**src/rtl/guess_scorer.sv**
```systemverilog
// Guess scorer: draws an N-slot secret, scores handshaked guesses with duplicate-aware hints.
// Optional macro GUESS_SCORER_FIXED_SECRET_EN adds SECRET_IN and loads the secret from it.
module guess_scorer #(
    parameter int unsigned SLOTS     = 3,
    parameter int unsigned SYM_W     = 3,
    parameter int unsigned MAX_TRIES = 6,
    parameter logic [15:0] SEED      = 16'hACE1
) (
    input  logic                     CLK,
    input  logic                     RST,
    input  logic                     NEW_GAME,
    input  logic                     GUESS_VALID,
    output logic                     GUESS_READY,
    input  logic [SLOTS*SYM_W-1:0]   GUESS,
`ifdef GUESS_SCORER_FIXED_SECRET_EN
    input  logic [SLOTS*SYM_W-1:0]   SECRET_IN,
`endif
    output logic                     HINT_VALID,
    output logic [2*SLOTS-1:0]       HINTS,
    output logic [7:0]               TRIES,
    output logic                     WIN,
    output logic                     LOSE,
    output logic                     BUSY
);

    localparam int unsigned GW = SLOTS * SYM_W;
    localparam int unsigned CW = (SLOTS > 1) ? $clog2(SLOTS) : 1;
    localparam logic [CW-1:0] LAST = CW'(SLOTS - 1);

    typedef enum logic [2:0] {
        StIdle, StDraw, StWait, StExact, StPresent, StReport, StDone
    } state_e;

    state_e             state_q;
    logic [15:0]        lfsr_q;
    logic [GW-1:0]      secret_q;
    logic [GW-1:0]      guess_q;
    logic [SLOTS-1:0]   exact_q;
    logic [SLOTS-1:0]   consumed_q;
    logic [2*SLOTS-1:0] scored_q;
    logic [CW-1:0]      cnt_q;
    logic [2*SLOTS-1:0] hints_q;
    logic               hint_valid_q;
    logic [7:0]         tries_q;
    logic               win_q;
    logic               lose_q;

    logic [15:0]        lfsr_step;
    logic [15:0]        guess16;
    logic [SYM_W-1:0]   draw_sym;
    logic [SLOTS-1:0]   exact_vec;
    logic [SYM_W-1:0]   cur_sym;
    logic               found;
    logic [SLOTS-1:0]   consumed_nxt;
    logic [1:0]         hint_cur;
    logic [2*SLOTS-1:0] scored_nxt;

    // Galois form of x^16+x^14+x^13+x^11+1
    assign lfsr_step = {1'b0, lfsr_q[15:1]} ^ (lfsr_q[0] ? 16'hB400 : 16'h0000);

    generate
        if (GW >= 16) begin : g_guess_trunc
            assign guess16 = GUESS[15:0];
        end else begin : g_guess_ext
            assign guess16 = {{(16 - GW){1'b0}}, GUESS};
        end
    endgenerate

`ifdef GUESS_SCORER_FIXED_SECRET_EN
    assign draw_sym = SECRET_IN[cnt_q*SYM_W +: SYM_W];
`else
    assign draw_sym = lfsr_q[SYM_W-1:0];
`endif

    always_comb begin
        exact_vec = '0;
        for (int i = 0; i < SLOTS; i++) begin
            exact_vec[i] = (guess_q[i*SYM_W +: SYM_W] == secret_q[i*SYM_W +: SYM_W]);
        end
    end

    // One guess slot per cycle; the lowest unconsumed matching secret slot is claimed.
    always_comb begin
        cur_sym      = guess_q[cnt_q*SYM_W +: SYM_W];
        found        = 1'b0;
        consumed_nxt = consumed_q;
        if (!exact_q[cnt_q]) begin
            for (int j = 0; j < SLOTS; j++) begin
                if (!found && !consumed_q[j] && (secret_q[j*SYM_W +: SYM_W] == cur_sym)) begin
                    found           = 1'b1;
                    consumed_nxt[j] = 1'b1;
                end
            end
        end
        hint_cur   = exact_q[cnt_q] ? 2'b01 : (found ? 2'b10 : 2'b00);
        scored_nxt = scored_q;
        scored_nxt[cnt_q*2 +: 2] = hint_cur;
    end

    always_ff @(posedge CLK) begin
        if (RST) begin
            state_q      <= StIdle;
            lfsr_q       <= SEED;
            secret_q     <= '0;
            guess_q      <= '0;
            exact_q      <= '0;
            consumed_q   <= '0;
            scored_q     <= '0;
            cnt_q        <= '0;
            hints_q      <= '0;
            hint_valid_q <= 1'b0;
            tries_q      <= '0;
            win_q        <= 1'b0;
            lose_q       <= 1'b0;
        end else begin
            lfsr_q       <= lfsr_step;
            hint_valid_q <= 1'b0;
            if (NEW_GAME) begin
                state_q    <= StDraw;
                cnt_q      <= '0;
                tries_q    <= '0;
                win_q      <= 1'b0;
                lose_q     <= 1'b0;
                hints_q    <= '0;
                exact_q    <= '0;
                consumed_q <= '0;
                scored_q   <= '0;
            end else begin
                case (state_q)
                    StDraw: begin
                        secret_q[cnt_q*SYM_W +: SYM_W] <= draw_sym;
                        if (cnt_q == LAST) begin
                            cnt_q   <= '0;
                            state_q <= StWait;
                        end else begin
                            cnt_q <= cnt_q + 1'b1;
                        end
                    end
                    StWait: begin
                        if (GUESS_VALID) begin
                            guess_q <= GUESS;
                            lfsr_q  <= lfsr_step ^ guess16;
                            state_q <= StExact;
                        end
                    end
                    StExact: begin
                        exact_q    <= exact_vec;
                        consumed_q <= exact_vec;
                        scored_q   <= '0;
                        cnt_q      <= '0;
                        state_q    <= StPresent;
                    end
                    StPresent: begin
                        consumed_q <= consumed_nxt;
                        scored_q   <= scored_nxt;
                        if (cnt_q == LAST) begin
                            // Results land with the pulse so HINTS is valid while HINT_VALID is high.
                            hints_q      <= scored_nxt;
                            hint_valid_q <= 1'b1;
                            tries_q      <= tries_q + 8'd1;
                            win_q        <= &exact_q;
                            lose_q       <= !(&exact_q) && (tries_q + 8'd1 == 8'(MAX_TRIES));
                            cnt_q        <= '0;
                            state_q      <= StReport;
                        end else begin
                            cnt_q <= cnt_q + 1'b1;
                        end
                    end
                    StReport: state_q <= (win_q || lose_q) ? StDone : StWait;
                    default: ;
                endcase
            end
        end
    end

    assign GUESS_READY = (state_q == StWait);
    assign BUSY        = (state_q == StDraw) || (state_q == StExact) || (state_q == StPresent);
    assign HINT_VALID  = hint_valid_q;
    assign HINTS       = hints_q;
    assign TRIES       = tries_q;
    assign WIN         = win_q;
    assign LOSE        = lose_q;

endmodule

```
**config.mk**
```make
export PLATFORM = asap7
export DESIGN_NAME = guess_scorer
export DESIGN_NICKNAME = d
export VERILOG_FILES = /design/src/rtl/guess_scorer.sv
export SDC_FILE = /design/constraint.sdc
export NUM_CORES = 1
export LEC_CHECK = 0
export ABC_AREA = 0
export BUFFER_PORTS_ARGS = -buffer_cell BUFx2_ASAP7_75t_R
export CAP_MARGIN = 10
export CORE_AREA = 1.5 1.5 11.9 12.1
export CORNER = TC
export CTS_CLUSTER_SIZE = 24
export DETAILED_ROUTE_END_ITERATION = 12
export DIE_AREA = 0 0 13.4 13.6
export GPL_ROUTABILITY_DRIVEN = 1
export PLACE_DENSITY = 0.74
export RECOVER_POWER = 50
export SLEW_MARGIN = 20
export SYNTH_ARGS = -nofsm -noshare
export SYNTH_HDL_FRONTEND = slang
export SYNTH_SLANG_ARGS = --single-unit
```
**constraint.sdc**
```tcl
# times in ps, capacitances in fF
create_clock -name CLK -period 330 [get_ports CLK]
set_input_delay 49.5 -clock CLK [delete_from_list [all_inputs] [get_ports CLK]]
set_output_delay 49.5 -clock CLK [all_outputs]
set_load 10 [all_outputs]
```
**Yosys cells after proc, flatten, opt, wreduce, memory -nomap -nowiden**

Cells that the tools add are included.

- Multiply operators: 1
- Add/sub/neg operators: 4
- Reductions and logical operators: 31
- Eq/ne operators: 23
- Magnitude comparators: 1
- Shifts and indexed selects: 5
- Bitwise gates (word level): 4
- Multiplexer cells: 31

Operator list:

| operator | number |
|---|---|
| 16-bit two-way mux | 4 |
| 3-bit negation with 34-bit output | 1 |
| 4-bit negation with 34-bit output | 1 |
| 2-bit by 34-bit variable shift with 6-bit output (first input constant) | 1 |
| 3-bit by 34-bit variable shift with 9-bit output (first input constant) | 1 |
| 2-bit by 34-bit indexed part select with 6-bit output | 1 |
| 3-bit by 34-bit indexed part select with 9-bit output | 1 |
| 3-bit == test | 6 |
| 15-bit by 16-bit bitwise XOR with 16-bit output | 1 |
| 16-bit by 9-bit bitwise XOR with 16-bit output | 1 |
| 3-bit two-way mux | 5 |
| 3-bit case mux with 5 select lines | 1 |
| 3-bit AND reduction | 5 |
| 2-bit != test (second input constant) | 7 |
| 1-bit two-way mux | 12 |
| 6-bit case mux with 2 select lines | 1 |
| 9-bit bitwise mux | 1 |
| 3-bit != test (second input constant) | 3 |
| 9-bit by 5-bit indexed part select with 3-bit output | 1 |
| 8-bit by 1-bit adder with 8-bit output (second input constant) | 1 |
| 8-bit by 3-bit == test with 1-bit output (second input constant) | 1 |
| 4-bit AND reduction | 2 |
| 6-bit bitwise mux | 1 |
| 3-bit by 2-bit == test with 1-bit output (second input constant) | 2 |
| 20 further kinds | 39 |

- Register bits after elaboration: 68
- Logic and storage cells: 116

**Logic depth before layout (Yosys ltp)**

Gate-level depths: netlist of run 1.

- Word-level depth: 21
- Mapped depth: 9
- Mapped depth without buffers: 7

**Worst setup path before layout of run 1**

No wires, ideal clock.

- Kind: register to register
- From: register cnt_q[0]
- To: register scored_q[1]
- Required time: 311.9 ps
- Stages on the path, launching flop included: 8
- Library setup time: 18.1 ps
- Slack: 29.3 ps
- Arrival: 282.5 ps
- Path through: DFFHQNx1 > BUFx6f > OA211x2 > AO21x2 > XOR2x2 > AND5x1 > OA21x2 > AO22x2

- Cells in the longest elaborated chain, start to end: 21
- Elaborated cells between the ends (all ways): 27
- Those cells by class: add/sub (1); mul (1); eq/ne (3); shift (3); mux (12); reduce/logical (7)

RTL lines:

| element | RTL line | source |
|---|---|---|
| start: declaration | 41 | `logic [CW-1:0] cnt_q;` |
| start signal: assignment | 136 | `cnt_q <= cnt_q + 1'b1;` |
| start signal: assignment | 166 | `cnt_q <= cnt_q + 1'b1;` |
| 2-bit by 2-bit multiplier with 4-bit output | 84 | `cur_sym = guess_q[cnt_q*SYM_W +: SYM_W];` |
| 9-bit by 5-bit indexed part select with 3-bit output | 84 |  |
| 3-bit == test | 89 | `if (!found && !consumed_q[j] && (secret_q[j*SYM_W +: SYM_W] == cur_sym)) begin` |
| 1-bit logical AND | 89 |  |
| 1-bit two-way mux | 89 |  |
| 1-bit two-way mux | 87 | `if (!exact_q[cnt_q]) begin` |
| 1-bit logical NOT | 89 |  |
| 1-bit logical AND (2 in a row) | 89 |  |
| [... 2 more ...] | - |  |
| 1-bit logical NOT | 89 |  |
| 1-bit logical AND (2 in a row) | 89 |  |
| 1-bit two-way mux | 89 |  |
| 1-bit two-way mux | 87 |  |
| 2-bit two-way mux (2 in a row) | 95 | `hint_cur = exact_q[cnt_q] ? 2'b01 : (found ? 2'b10 : 2'b00);` |
| 2-bit by 34-bit indexed part select with 6-bit output | 97 | `scored_nxt[cnt_q*2 +: 2] = hint_cur;` |
| 6-bit bitwise mux * | 97 |  |
| 6-bit case mux with 2 select lines * | 129 | `case (state_q)` |
| end signal: assignment | 155 | `scored_q <= scored_nxt;` |
| end: declaration | 40 | `logic [2*SLOTS-1:0] scored_q;` |

Every way passes the cells marked *; elsewhere a longest branch is shown, timed or not. The select of a mux whose other input is x is not followed.
A chain may end at the register's enable or synchronous reset.

**Final worst setup path of run 1**

- From: register cnt_q[1]
- To: register scored_q[1]

The elaborated chain is that of the path after synthesis.

==> results of run 1 <==
-- logic make-up (layout without fill, tap and decap cells) --
family / count (synthesis) / count (layout) / synth area share
AND/OR/NAND/NOR: 128 / 128 / 0.2428
AO/OA/AOI/OAI: 83 / 83 / 0.1923
flip-flops: 66 / 66 / 0.4062
buffers and inverters: 61 / 104 / 0.07077
XOR/XNOR: 26 / 26 / 0.08800
-- area by class of cell --
cell class | count | area, um2
well taps | 76 | 2.216
clock inverters | 1 | 0.07290
flip-flops and latches | 66 | 19.26
inverters | 46 | 2.041
multi-input cells | 237 | 24.82
fillers | 541 | 52.68
repair buffers | 42 | 3.251
clock buffers | 15 | 2.041
-- where the power goes --
group	leakage (uW)	switching [uW]	internal (uW)
clock network	0.00277	87.7	115
registers	0.0146	5.94	242
logic	0.0357	22.4	23.8
-- per-layer routing --
metal  track usage  vias up
M6               0        0
M1               -     1294
M5         0.01497        0
M4         0.01915       22
M7               0        -
M3          0.1227      183
M2          0.1291     1765
-- path summary, 6_finish.rpt --
path	startpoint	endpoint	slack [ps]	cells after the start
worst max-delay path	cnt_q[1]	scored_q[1]	10	7
worst max register to register	cnt_q[1]	scored_q[1]	10	7
worst min register to register	lfsr_q[12]	lfsr_q[11]	43	1
worst min-delay path	NEW_GAME	state_q[0]	11	2
-- worst register-to-register path: stages, from the launching register on --
cell	delay, ps
DFFHQNx1	83
BUFx3	37
AND2x4	26
AO21x2	30
XOR2x2	35
AND5x1	46
OA21x2	29
AO22x2	23
-- per-stage QoR --
step	std cells	hold WS [ps]
after global placement	467	46.74
after detailed placement	467	47.72
after global routing	483	7.407
final	483	10.86
after floorplan	364	45.68
after CTS	483	9.353
-- cell usage after synthesis, drive strengths merged --
cell type / number / share of area
AND2: 27 / 0.051
AND3: 18 / 0.033
AND4: 4 / 0.0086
AND5: 3 / 0.0074
AO21: 21 / 0.039
AO22: 3 / 0.0089
AO32: 5 / 0.012
AOI21: 5 / 0.012
AOI211: 1 / 0.0037
AOI22: 2 / 0.0062
AOI221: 1 / 0.0043
BUF: 15 / 0.028
DFFHQN: 66 / 0.41
INV: 46 / 0.043
NAND2: 36 / 0.066
NOR2: 13 / 0.024
OA21: 19 / 0.041
OA211: 21 / 0.052
OAI21: 4 / 0.0098
OAI22: 1 / 0.0031
OR2: 8 / 0.015
OR3: 13 / 0.024
OR4: 5 / 0.011
OR5: 1 / 0.0025
XNOR2: 10 / 0.034
XOR2: 16 / 0.054
-- timing repair --
| item | 4_1_cts | 5_1_grt |
|---|---|---|
| gates resized for setup | 3 | 1 |
| pin swaps | 0 | 0 |
| endpoints found under the setup margin | 1 | 1 |
-- state kept, by name, summed over array words and instances, names as in the netlist, 2 cells and up --
register,count
guess_q,9
secret_q,9
TRIES,8
HINTS,6
scored_q,4
consumed_q,3
cnt_q,2
state_q,3
lfsr_q,16
exact_q,3
==> results.ini, run 1 <==
[worst_setup_path]
worstPathRequired_ps = 381
critPathCaptureType = flip-flop
critPathLaunchType = flip-flop
critPathKind = flip-flop to flip-flop
path_cells = BUFx3 > AND2x4 > AO21x2 > XOR2x2 > AND5x1 > OA21x2 > AO22x2
worst-path-buf-inv = 1
cp_slowest_cell = DFFHQNx1
critPathMaxStageDelay_ps = 83
cp.arrival_ps = 371
worst-path-max-fanout = 8
worst_path_dominant_cell_family = flip-flops

[route]
vias = 3264
drt-initial-drc-count = 59
m4WireLength_um = 69
via_per_inst = 6.758
m2_length_um = 357
wl_per_cell_um = 1.803
dr_wl_m3_um = 427
ant_nets = 0
first_pass_iters = 4
totalWireLength_um = 871
drc_errors = 0
highest_layer = M5

[final_layout]
fin_area_um2 = 53.70
diodes = 0
nets = 415
final_cell_mix = 65 x DFFHQNx1, 45 x INVx1, 43 x BUFx2, 36 x NAND2x1, 26 x AND2x2
utilization = 0.5048
layout-drive-gt1-share = 0.4079
area_delta_synth_final_pct = 13.32
mostFrequentLayoutCell = DFFHQNx1

[cts]
clock_latency_ps = 63
clockRootBuffer = BUFx2
clk_pin_slew_ps = 35
htreeDepth = 3
cts_max_path_buffers = 2
cts_setup_buffers = 0
cts_hold_buf = 0
cts_tree = done
cts.sinks = 66
numCtsBuffers = 9

[pwr]
vdd_drop_max_v = 0.003621
powerDensity_mw_per_mm2 = 9247
fin_total_pwr_uw = 496.5
leakagePower_uw = 0.05314

[status]
outcome = finished, final reports clean

[timing]
tns_ps = 0
slew_viol_final = 0
max_slew_margin = 0.5458
worst_slack_ps = 9.606
finalSetupViolCount = 0
hold_viol_final = 0
fin_skew_ps = 6.012
rsz0062_at_grt = false
period_needed_ps = 320.4
worst_pin_slew_ps = 145.3
fmax_ghz = 3.121
finalCritPeriodShare = 0.9709

[logic_synthesis]
yosysUniqueCellTypes = 31
syn_area_um2 = 47.39
synth_cells = 364
ys_seq_area_frac = 0.4062
ys_warn_count = 1
syn_avg_cell_area_um2 = 0.1302
syn_nets = 377
synth_seq_cells = 66

[global_route]
overflow = 0
grt_pass1_vias = 3052
grt_max_degree = 23
grt_pass1_wl_um = 1416
grt_use_total = 0.05908

[placed_design]
io_buffers = 31
post-place-ws_ps = 15.77
post-dp-hpwl_um = 661.7
dpl-instance-area_um2 = 51.57
place_congestion = 0.5589

[job]
cap_violations = 0

[hold_path]
hp-class = input port to flip-flop

[floorplan]
fp.dieArea_um2 = 182.2
core_um2 = 106.4
die_w_um = 13.40
initial_core_util = 0.4454
die-height_um = 13.60
ios = 32
rows = 38

Note: power is estimated with default switching activity, not from simulation.
==> run 2, diff against run 1 <==
--- a/config.mk
+++ b/config.mk
@@ -5,16 +5,16 @@
 export SDC_FILE = /design/constraint.sdc
 export NUM_CORES = 1
 export LEC_CHECK = 0
-export ABC_AREA = 0
+export ABC_AREA = 1
 export BUFFER_PORTS_ARGS = -buffer_cell BUFx2_ASAP7_75t_R
 export CAP_MARGIN = 10
-export CORE_AREA = 1.5 1.5 11.9 12.1
+export CORE_AREA = 1.5 1.5 12.3 12.5
 export CORNER = TC
 export CTS_CLUSTER_SIZE = 24
 export DETAILED_ROUTE_END_ITERATION = 12
-export DIE_AREA = 0 0 13.4 13.6
+export DIE_AREA = 0 0 13.8 14
 export GPL_ROUTABILITY_DRIVEN = 1
-export PLACE_DENSITY = 0.74
+export PLACE_DENSITY = 0.73
 export RECOVER_POWER = 50
 export SLEW_MARGIN = 20
 export SYNTH_ARGS = -nofsm -noshare
==> run 2 against run 1 <==
  * Register-to-register slack better by 12 ps
  * Die area up 6.0%
  * Fmax up 2.4%
  * Hold slack better by 9.3 ps
==> results.ini, run 2 <==
[floorplan]
initial_core_util = 0.4361
core_um2 = 116.1
die-height_um = 14
fp.dieArea_um2 = 193.2
rows = 40
die_w_um = 13.80
ios = 32

[global_route]
grt_max_degree = 25
overflow = 0
grt_use_total = 0.05736
grt_pass1_vias = 3275
grt_pass1_wl_um = 1444

[final_layout]
final_cell_mix = 66 x DFFHQNx1, 66 x INVx1, 43 x NOR2x1, 38 x NAND2x1, 34 x BUFx2
area_delta_synth_final_pct = 12.82
top_regs = lfsr_q x16, guess_q x9, secret_q x9
top_register = lfsr_q
layout-drive-gt1-share = 0.3077
nFillCells = 600
nets = 463
diodes = 0
largest_reg_flops = 16

[route]
wl_per_cell_um = 1.664
first_pass_iters = 4
totalWireLength_um = 890
drt-initial-drc-count = 31
via_per_inst = 6.320
vias = 3381
drc_errors = 0
ant_nets = 0

[worst_setup_path]
cp.arrival_ps = 263
critPathLaunchType = flip-flop
worst-path-max-fanout = 5
worstPathRequired_ps = 281
critPathCaptureType = output pin
critPathKind = flip-flop to output pin

[logic_synthesis]
synth_cells = 412
syn_nets = 425
synth.top_cell.area_share = 0.3803
synth_common_cells = 67 x INVx1, 66 x DFFHQNx1, 43 x NOR2x1
ys_warn_count = 1
synthFlopType = DFFHQNx1
synth_seq_cells = 66
syn_area_um2 = 50.61
synth.area.top_cells = DFFHQNx1 38%, NOR2x1 7.4%, NAND2x1 6.6%
yosysMostFrequentCell = INVx1
ys_seq_area_frac = 0.3803
yosys.area.top_type = DFFHQNx1
synthArstFlopShare = 0
yosysUniqueCellTypes = 32
syn_avg_cell_area_um2 = 0.1228

[hold_path]
hp-class = input port to flip-flop

[timing]
finalSetupViolCount = 0
worst_pin_slew_ps = 152.5
finalCritPeriodShare = 0.9477
hold_viol_final = 0
period_needed_ps = 312.7
max_slew_margin = 0.5233
fmax_ghz = 3.197
fin_skew_ps = 3.510
tns_ps = 0
slew_viol_final = 0
hold_slack_ps = 20.21
rsz0062_at_grt = false

[placed_design]
io_buffers = 31
place_congestion = 0.5622
post-dp-hpwl_um = 689.2

[pwr]
vdd_drop_max_v = 0.003976
powerDensity_mw_per_mm2 = 9230
leakagePower_uw = 0.05603

[cts]
cts_tree = done
cts_max_path_buffers = 2
htreeDepth = 3
cts.sinks = 66
clockRootBuffer = BUFx4
clk_pin_slew_ps = 23
numCtsBuffers = 9
clock_latency_ps = 63

[job]
cap_violations = 0

[status]
outcome = finished, final reports clean

## run 2: cell count changes after synthesis, moves of 8 or more
cell	previous run	this run
OAI21x1	4	13
AOI21x1	5	20
OR2x2	8	0
NOR2x1	13	43
AND2x2	26	16
INVx1	45	67
## run 2: where the power goes
group	internal (uW)	total [uW]	switching, uW
logic	26.4	63.3	36.9
registers	245	253	7.72
clock network	120	211	91.1
## run 2: layer usage
layer / track usage / vias up / wire (um)
M1: - / 1406 / -
M2: 0.1269 / 1830 / 359
M3: 0.1139 / 119 / 439
M4: 0.02014 / 26 / 65
M5: 0.01888 / 0 / 25
M6: 0 / 0 / 0
M7: 0 / - / 0
## run 2: timing repair
| item | in CTS | in global routing |
|---|---|---|
| setup buffers | 0 | 1 |
| resized for setup | 1 | 3 |
| endpoints found under the hold margin | 0 | 0 |
| endpoints found under the setup margin | 1 | 1 |
| hold buffers | 0 | 0 |
## run 2: worst paths after layout
| check | start | to | slack (ps) | cells past startpoint |
|---|---|---|---|---|
| max | state_q[2] | BUSY | 17 | 5 |
| min reg2reg | lfsr_q[12] | lfsr_q[11] | 44 | 1 |
| min | RST | lfsr_q[14] | 20 | 2 |
| max reg2reg | cnt_q[1] | scored_q[3] | 22 | 10 |
## run 2: cells by family (layout without fill, tap and decap cells)
group                     count (synthesis)  count (layout)  synth area share
xor gates and xnor gates                 14              14           0.04466
DFF                                      66              66            0.3803
buffers and inverters                    86             129           0.09306
AOI/OAI and AO/OA                       109             109            0.2325
and+or+nand+nor                         137             137            0.2495
## run 2: metrics by stage
step	utilization	power, uW	instances	setup slack, ps	cell area, um2
final	0.4920	527.0	535	17.25	57.10
after global routing	0.4920	540.2	535	5.742	57.10
after CTS	0.4912	529.4	534	1.345	57.01
after detailed placement	0.4719	325.1	518	21.50	54.76
after global placement	0.4719	324.4	518	27.77	54.76
after floorplan	-	316.2	412	12.48	50.61
## run 2: critical path: stages (launching register included)
cell and delay [ps]:
DFFHQNx1 69, INVx2 19, AND3x2 36, NOR2x1 18
INVx1 24, BUFx4f 33
## run 2: final cells by class
class / instances / area [um2] / area share
clock inverter: 4 / 0.3208 / 0.005618
multi-input combinational: 260 / 26.67 / 0.4671
timing repair buffer: 42 / 3.324 / 0.05822
sequential: 66 / 19.25 / 0.3371
tap: 80 / 2.333 / 0.04086
clock buffer: 12 / 1.910 / 0.03345
inverter: 71 / 3.295 / 0.05771
==> run 3, diff against run 2 <==
--- a/config.mk
+++ b/config.mk
@@ -6,6 +6,7 @@
 export NUM_CORES = 1
 export LEC_CHECK = 0
 export ABC_AREA = 1
+export ABC_CLOCK_PERIOD_IN_PS = 320
 export BUFFER_PORTS_ARGS = -buffer_cell BUFx2_ASAP7_75t_R
 export CAP_MARGIN = 10
 export CORE_AREA = 1.5 1.5 12.3 12.5
@@ -20,3 +21,4 @@
 export SYNTH_ARGS = -nofsm -noshare
 export SYNTH_HDL_FRONTEND = slang
 export SYNTH_SLANG_ARGS = --single-unit
+export TNS_END_PERCENT = 20
==> constraint.sdc (replaced) <==
# times in ps, capacitances in fF
create_clock -name CLK -period 320 [get_ports CLK]
set_input_delay 48 -clock CLK [delete_from_list [all_inputs] [get_ports CLK]]
set_output_delay 48 -clock CLK [all_outputs]
set_load 10 [all_outputs]
==> run 3 against run 2 <==
  * Critical path depth grew 5
  * Hold slack got worse by 1.2 ps
  * Die area unchanged
  * Core utilization fell by 0.13 points
  * Sequential share of layout area is 0.11 points higher
  * Critical path type is now flip-flop to flip-flop
==> results.ini, run 3 (same netlist as run 2, synthesis figures left out) <==
[pwr]
pwr-share-comb = 0.124
vdd_drop_max_v = 0.003200
leakagePower_uw = 0.05573
powerDensity_mw_per_mm2 = 9260
switchingPower_uw = 133.7
p_int_uw = 393.6
pwr-share-seq = 0.494
p_sw_frac = 0.2534
clockPowerShare = 0.382

[timing]
finalCritPeriodShare = 0.9570
period_needed_ps = 306.3
fmax_ghz = 3.265
slew_viol_final = 0
fin_skew_ps = 3.957
max_slew_margin = 0.5311
tns_ps = 0
worst_slack_ps = 13.75
rsz0062_at_grt = false
worst_pin_slew_ps = 150.0
finalSetupViolCount = 0
hold_viol_final = 0

[hold_path]
hp-class = input port to flip-flop

[global_route]
grt_use_total = 0.05737
overflow = 0
grt_pass1_wl_um = 1446
grt_pass1_vias = 3270
grt_max_degree = 25

[worst_setup_path]
cp_slowest_cell = DFFHQNx1
path_cells = INVx3 > AND3x2 > NOR2x1 > NAND2x1 > OAI21x1 > NOR2x1 > NOR2x2 > AOI21x1 > AOI21x1 > OAI21x1
worst-path-buf-inv = 1
crit_path_end = scored_q[3]
critPathMaxStageDelay_ps = 76
cp.depth = 10
worst_path_dominant_cell_family = simple AND/OR/NAND/NOR gates
critPathLaunchType = flip-flop
critPathLaunch = cnt_q[1]
rr_worst_depth = 10
rrSetupSlack_ps = 14
critPathCaptureType = flip-flop
critPathKind = flip-flop to flip-flop
worstPathRequired_ps = 369
timing.rr.end = scored_q[3]
reg2reg_from = cnt_q[1]
worst-path-max-fanout = 6
cp.arrival_ps = 355

[final_layout]
mostFrequentLayoutCell = INVx1
layout-drive-gt1-share = 0.3077
diodes = 0
top_regs = lfsr_q x16, guess_q x9, secret_q x9
area_delta_synth_final_pct = 12.53
nets = 463
final_cell_mix = 67 x INVx1, 65 x DFFHQNx1, 43 x NOR2x1, 37 x NAND2x1, 33 x BUFx2
top_register = lfsr_q
nFillCells = 588
largest_reg_flops = 16
utilization = 0.4907

[cts]
cts.sinks = 66
clockRootBuffer = BUFx4
numCtsBuffers = 9
cts_hold_buf = 0
htreeDepth = 3
clock_latency_ps = 63
clk_pin_slew_ps = 22
cts_max_path_buffers = 2
cts_tree = done

[route]
totalWireLength_um = 881
drc_errors = 0
first_pass_iters = 3
via_per_inst = 6.359
vias = 3402
ant_nets = 0
drt-initial-drc-count = 46
wl_per_cell_um = 1.647

[floorplan]
rows = 40
core_um2 = 116.1
die-height_um = 14
die_w_um = 13.80
fp.dieArea_um2 = 193.2
ios = 32
initial_core_util = 0.4361

[status]
outcome = finished, final reports clean

[placed_design]
place_congestion = 0.5778
io_buffers = 31
post-place-ws_ps = 12.63
post-dp-hpwl_um = 689.9

[job]
cap_violations = 0

-- run 3: cell type report --
cell class | count | area (um2) | area share
Tap cell | 80 | 2.333 | 0.04096
Timing Repair Buffer | 42 | 3.310 | 0.05812
Sequential cell | 66 | 19.26 | 0.3382
Clock inverter | 2 | 0.1458 | 0.002560
Inverter | 71 | 3.281 | 0.05760
Clock buffer | 14 | 1.910 | 0.03354
Multi-Input combinational cell | 260 | 26.71 | 0.4690
-- run 3: stage by stage --
step,std cells,instance area (um2),power [uW],hold WS (ps)
finish,535,56.95,527.4,19.01
global route,535,56.95,541.8,16.50
CTS,535,56.92,530.4,18.82
detailed placement,518,54.76,335.3,46.78
global placement,518,54.76,334.5,46.63
floorplan,412,50.61,326.1,45.68
-- run 3: per-layer routing --
metal | up-vias | global-route usage | wire [um]
M7 | - | 0 | 0
M6 | 0 | 0 | 0
M5 | 0 | 0.01762 | 23
M4 | 28 | 0.02255 | 69
M3 | 147 | 0.1144 | 434
M2 | 1821 | 0.1253 | 354
M1 | 1406 | - | -
-- run 3: how the worst min path moves through the flow --
stage	start	end	slack (ps)	cells past startpoint
after floorplan	lfsr_q[12]	lfsr_q[11]	46	1
after CTS	RST	lfsr_q[9]	19	2
final	RST	lfsr_q[14]	19	2
after detailed placement	lfsr_q[12]	lfsr_q[11]	47	1
after global routing	RST	lfsr_q[9]	17	2
after global placement	lfsr_q[12]	lfsr_q[11]	47	1
-- run 3: power by group through the flow --
stage                     Clock, uW  Combinational, uW  Sequential, uW
final                           202               65.3             260
after global routing            212               68.6             261
after CTS                       204               65.7             260
after detailed placement          0               64.7             271
after global placement            0               64.0             271
after floorplan                   0               57.5             269
-- run 3: repair_timing --
action	4_1_cts	5_1_grt
setup buffers	1	0
resized for setup	1	2
endpoints found under the setup margin	1	2
-- run 3: worst register-to-register path, delay by kind of cell (launching register included) --
| family | cells | stage delay (ps) |
|---|---|---|
| buf+inv | 1 | 27 |
| compound gates | 4 | 71 |
| flops | 1 | 76 |
| simple gates | 5 | 120 |
